`config.mk`:
```
export PLATFORM = asap7
export DESIGN_NAME = morse_char_fifo
export DESIGN_NICKNAME = d
export VERILOG_FILES = /design/src/rtl/morse_char_fifo.sv
export SDC_FILE = /design/constraint.sdc
export NUM_CORES = 1
export LEC_CHECK = 0
export BUFFER_PORTS_ARGS = -buffer_cell BUFx4_ASAP7_75t_R
export CAP_MARGIN = 40
export CORE_MARGIN = 1.5
export CORE_UTILIZATION = 65
export CORNER = WC
export CTS_BUF_LIST = BUFx16f_ASAP7_75t_R
export DETAILED_ROUTE_END_ITERATION = 10
export PLACE_DENSITY_LB_ADDON = 0.08
export SYNTH_ARGS = -nofsm -noshare
export SYNTH_HDL_FRONTEND = slang
export SYNTH_SLANG_ARGS = --single-unit
```
`constraint.sdc`:
```
# times in ps, capacitances in fF
create_clock -name clk_24 -period 1417 [get_ports clk_24]
set_clock_uncertainty 10 [all_clocks]
set_input_delay 70.85 -clock clk_24 [delete_from_list [all_inputs] [get_ports clk_24]]
set_output_delay 70.85 -clock clk_24 [all_outputs]
set_load 2 [all_outputs]
```
`src/rtl/morse_char_fifo.sv`:
```
// Character FIFO between the UART receiver and the Morse sequencer: filters and
// case-folds raw bytes, collapses spaces, and presents characters first-word-fall-through.
module morse_char_fifo #(
    parameter int DEPTH_LOG2 = 6,
    parameter int DROP_W     = 8
) (
    input  logic                  clk_24,
    input  logic                  rst,
    input  logic                  wr_en,
    input  logic [7:0]            wr_data,
    input  logic                  flush,
    input  logic                  rd_en,
    output logic [6:0]            rd_data,
    output logic                  empty,
    output logic                  full,
    output logic [DEPTH_LOG2:0]   level,
    output logic [DROP_W-1:0]     drop_count
);

    localparam int DEPTH = 1 << DEPTH_LOG2;
    localparam int PW    = DEPTH_LOG2 + 1;

    // Returns {keep, char}: keep=0 means the byte has no Morse meaning.
    function automatic logic [7:0] filter_byte(input logic [7:0] b);
        logic [7:0] r;
        r = 8'h00;
        if (b[7]) begin
            r = 8'h00;
        end else if ((b >= 8'h61) && (b <= 8'h7A)) begin
            r = {1'b1, b[6:0] - 7'h20};
        end else if ((b == 8'h0A) || (b == 8'h0D)) begin
            r = {1'b1, 7'h20};
        end else if ((b < 8'h20) || (b == 8'h7F)) begin
            r = 8'h00;
        end else begin
            r = {1'b1, b[6:0]};
        end
        return r;
    endfunction

    logic [PW-1:0]     wr_ptr_q, wr_ptr_d;
    logic [PW-1:0]     rd_ptr_q, rd_ptr_d;
    logic              last_space_q, last_space_d;
    logic [DROP_W-1:0] drop_count_q, drop_count_d;
    logic [6:0]        mem_q [DEPTH];

    logic [7:0]        filt_s;
    logic [6:0]        char_s;
    logic              is_space_s;
    logic              keep_s;
    logic              wr_ok_s;
    logic              rd_ok_s;
    logic              drop_s;
    logic              mem_we_s;

    assign filt_s     = filter_byte(wr_data);
    assign char_s     = filt_s[6:0];
    assign is_space_s = (char_s == 7'h20);

    assign empty = (wr_ptr_q == rd_ptr_q);
    assign full  = (wr_ptr_q[DEPTH_LOG2-1:0] == rd_ptr_q[DEPTH_LOG2-1:0]) &&
                   (wr_ptr_q[DEPTH_LOG2] != rd_ptr_q[DEPTH_LOG2]);
    assign level      = wr_ptr_q - rd_ptr_q;
    assign drop_count = drop_count_q;
    assign rd_data    = mem_q[rd_ptr_q[DEPTH_LOG2-1:0]];

    // A pop while full frees the slot being written this same edge, so no drop.
    assign keep_s   = wr_en && filt_s[7] && !(is_space_s && last_space_q);
    assign wr_ok_s  = keep_s && (!full || rd_en);
    assign rd_ok_s  = rd_en && !empty;
    assign drop_s   = keep_s && !wr_ok_s;
    assign mem_we_s = wr_ok_s && !flush && !rst;

    // Next-state computation for pointers, space tracking and the drop counter.
    always_comb begin
        wr_ptr_d     = wr_ptr_q;
        rd_ptr_d     = rd_ptr_q;
        last_space_d = last_space_q;
        drop_count_d = drop_count_q;
        if (flush) begin
            rd_ptr_d     = wr_ptr_q;
            last_space_d = 1'b1;
        end else begin
            if (wr_ok_s) begin
                wr_ptr_d     = wr_ptr_q + PW'(1);
                last_space_d = is_space_s;
            end else begin
                wr_ptr_d     = wr_ptr_q;
                last_space_d = last_space_q;
            end
            if (rd_ok_s) begin
                rd_ptr_d = rd_ptr_q + PW'(1);
            end else begin
                rd_ptr_d = rd_ptr_q;
            end
            if (drop_s && (drop_count_q != {DROP_W{1'b1}})) begin
                drop_count_d = drop_count_q + DROP_W'(1);
            end else begin
                drop_count_d = drop_count_q;
            end
        end
    end

    // Control state registers with synchronous reset.
    always_ff @(posedge clk_24) begin
        if (rst) begin
            wr_ptr_q     <= {PW{1'b0}};
            rd_ptr_q     <= {PW{1'b0}};
            last_space_q <= 1'b1;
            drop_count_q <= {DROP_W{1'b0}};
        end else begin
            wr_ptr_q     <= wr_ptr_d;
            rd_ptr_q     <= rd_ptr_d;
            last_space_q <= last_space_d;
            drop_count_q <= drop_count_d;
        end
    end

    // Character storage; contents are deliberately not cleared on reset.
    always_ff @(posedge clk_24) begin
        if (mem_we_s) begin
            mem_q[wr_ptr_q[DEPTH_LOG2-1:0]] <= char_s;
        end
    end

endmodule

```
==> PnR_summary.wiki <==
{| class="wikitable"
! Metric !! Value
|-
| Run status || complete, no violations
|-
| Router iterations before antenna repair || 5
|-
| Routed Antenna Nets || 0
|-
| Average wire per standard cell || 3.21 um
|-
| Vertical die dimension || approximately 26 um
|-
| Initial Utilization || between 60% and 70%
|-
| Number of nets in the synthesized netlist || 2865
|-
| Port Buffers || 36
|-
| Root Buffer Master || BUFx16f
|-
| Hold path startpoint || rst
|-
| Synthesized area || 355 um2
|-
| Achievable clock frequency || 983 MHz
|-
| Count of instances resized after the clock tree is built || 0
|-
| Number of fill cells || 2858
|-
| Final min period || 1017 ps
|-
| Final worst slack || 400 ps
|-
| Post-synthesis cell count || 2848
|-
| Core outline area || 542 um2
|-
| Net count reported at finish || between 2000 and 3000
|-
| Leakage power || 4820 nW
|-
| Final count of negative-setup-slack endpoints || 0
|-
| Largest net degree at the start of global routing || 94
|-
| RSZ-0062 raised after global routing || false
|-
| Overall fraction of global-route tracks in use || between 15 and 20%
|-
| Critical path buffers and inverters || 3
|-
| Number of DRC markers in iteration 0 || roughly 900
|-
| Area growth from synthesis to final layout || 0.546%
|-
| Number of buffers on the longest clock path || 3
|-
| Overall overflow remaining after global route || 0
|-
| Crit end category || primary output
|-
| Hold path depth || 3
|-
| Data arrival time of the critical path || 936 ps
|-
| CTS tree || done
|-
| Worst-case setup slack after placement || 548 ps
|-
| Cell depth of the worst flop-to-flop path || 8
|-
| Reg2reg end || mem_q[48][0]
|-
| Ordered cell list for the critical path || INVx4 > BUFx5 > NAND2x1 > OA211x2 > OR5x1 > AO33x2 > OR3x1 > BUFx4
|-
| Summed negative setup slack over all endpoints || 0 ps
|-
| Minimum setup slack among reg-to-reg paths || around 550 ps
|-
| Tightest Pin Transition || 298 ps
|-
| Data required time at the worst endpoint || 1336 ps
|-
| Vias in the first global route || 23200
|-
| Total power per unit cell area || 1670 nW/um2
|-
| Die area || 695 um2
|-
| Routability Congestion || ~0.63
|-
| Top-level I/O count || 37
|-
| Die width || ~26 um
|-
| End point of the worst hold path || drop_count[7]
|-
| TritonCTS buffer count || 27
|-
| Wire length of the first global-routing pass || about 14 mm
|-
| Post-CTS clock slew at the launch and capture registers of the worst setup and hold paths || 22 ps
|-
| Hold Fails Final Rpt || 0
|-
| Worst Setup Path Type || reg2out
|-
| Layout cell share with drive strength beyond 1 || a little over a fifth
|-
| Critical register-to-register path startpoint || wr_ptr_q[1]
|-
| Library cell contributing the largest single delay on the critical path || DFFHQNx3
|-
| Clk sinks || roughly 480
|-
| Hpwl dp || 5.92 mm
|-
| Share of the yosys chip area belonging to registers || 39.2%
|-
| Standard-cell rows || 86
|-
| Via density per instance || 9.52
|-
| Max-slew headroom at the worst pin || 6.77%
|-
| Path type of the worst min-delay path || in2reg
|-
| Maximum cell stage delay along the critical path || 180 ps
|-
| Top cell family by delay on the critical path || buffers and inverters
|-
| Largest voltage drop on the vdd net || 0.000792 V
|-
| Share of the clock period used by the worst path after layout || 71.8%
|-
| Top fanout value on the critical path || 70
|-
| Diodes inserted || 0
|-
| Startpoint types || register
|-
| Total wire length after detailed routing || roughly 9 mm
|-
| Mean area per synthesized cell || 0.125 um2
|-
| Number of slew-limit violations in the final report || 0
|-
| H-tree depth || 1
|-
| Count of yosys warnings during synthesis || 1
|-
| DR vias || 27400
|-
| Clock latency on the worst-skew pair || approximately 110 ps
|-
| Count of state elements after synthesis || 477
|-
| Max-capacitance violation count || 0
|-
| Number of library cell types mapped by synthesis || 37
|-
| Number of remaining DRC errors || 0
|}
-- worst register-to-register path, stage by stage, from the launching register on --
cell      delay [ps]
DFFHQNx1         158
XNOR2x2           83
AND4x1            45
NAND2x1           49
BUFx3            103
AND2x2           115
BUFx5            128
AND5x1           126
AO21x1            27
-- how the worst max path moves through the flow --
stage	startpoint	endpoint	cells after the start
floorplan	wr_ptr_q[0]	level[6]	12
global placement	register	rd_data[1]	8
detailed placement	register	rd_data[2]	8
CTS	register	rd_data[3]	8
global route	register	rd_data[1]	8
finish	register	rd_data[1]	8
-- kinds of logic after synthesis --
logic type / Yosys count / share of synthesized area, %
xor gates and xnor gates: 14 / 0.637
adders and majority gates: 6 / 0.304
AOI/OAI and AO/OA: 842 / 24.7
DFF: 477 / 39.2
buffers and inverters: 621 / 10.3
and+or+nand+nor: 888 / 24.9
-- per-layer routing --
| metal | wire [um] | GRT usage [%] |
|---|---|---|
| M3 | 4370 | 30.2 |
| M6 | 10 | 0 |
| M2 | 3100 | 36.4 |
| M4 | 1570 | 5.56 |
| M5 | 206 | 2.12 |
| M7 | 3 | 0.0400 |
-- cell type report --
| class | instances | area (um2) | area share [%] |
|---|---|---|---|
| multi-input combinational | 1750 | 180 | 50.3 |
| sequential | 477 | 139 | 39.0 |
| inverter | 357 | 15.7 | 4.39 |
| clock buffer | 29 | 9.30 | 2.61 |
| timing repair buffer | 79 | 7.36 | 2.06 |
| tap | 172 | 5.02 | 1.41 |
| clock inverter | 17 | 0.919 | 0.257 |
-- cell usage in the layout, fill, tap and decap left out, types with 23 or more instances in the layout --
cell type / count
DFFHQNx1: 474
INVx1: 363
AO21x1: 335
NAND2x1: 253
OA211x2: 221
AND5x1: 208
AND3x1: 191
AOI21x1: 134
OA21x2: 127
OR5x1: 54
AND2x2: 47
BUFx4: 36
NAND2x2: 35
OR4x1: 31
BUFx16f: 29
BUFx2: 23
-- synth_stat cells (all sizes together) --
cell type	n	area share, %
AND2	47	1.2
NOR3	1	0.045
NAND2	288	7.7
OR4	31	0.89
AND4	15	0.43
INV	357	4.4
OA33	6	0.25
FA	4	0.23
DFFHQN	477	39
AND3	192	4.7
OR5	54	1.8
OA211	221	7.3
AO31	3	0.20
AOI22	1	0.041
XOR2	2	0.090
AOI211	5	0.25
AO21	335	8.3
NAND3	3	0.14
BUF	264	5.9
AO33	7	0.29
XNOR2	12	0.55
OA21	127	3.7
NOR2	21	0.52
MAJ	2	0.074
AND5	209	6.9
OR2	7	0.17
AO32	1	0.033
OAI21	2	0.066
AOI21	134	4.4
OR3	20	0.49
-- report_power, final --
part | internal (W) | leakage [nW] | switching, W | total, W
sequential | 0.000318 | 1310 | 0.00000182 | 0.000321
combinational | 0.0000172 | 3300 | 0.0000324 | 0.0000529
clock | 0.000112 | 215 | 0.000110 | 0.000222
total | 0.000447 | 4820 | 0.000144 | 0.000596
-- state kept, by name (all words and copies together), names as in the netlist, named ones only --
register      cells
drop_count        8
mem_q           448
last_space_q      1
rd_ptr_q          7
wr_ptr_q          7
-- metrics by stage --
stage | area (um2) | hold WS (ps) | cells | utilization (%) | power (W)
floorplan | 355 | 64.7 | 2848 | - | 0.000376
global placement | 347 | 68.8 | 2834 | 64.0 | 0.000383
detailed placement | 347 | 69.7 | 2834 | 64.0 | 0.000383
CTS | 357 | 12.3 | 2881 | 65.9 | 0.000593
global route | 357 | 16.3 | 2881 | 65.9 | 0.000603
finish | 357 | 14.1 | 2881 | 65.9 | 0.000596
-- what timing repair did --
action                                  4_1_cts  5_1_grt
endpoints found under the setup margin        0        0
hold buffers                                  1        0
setup buffers                                 0        0
endpoints found under the hold margin         3        0
Note: power is estimated with default switching activity, not from simulation.
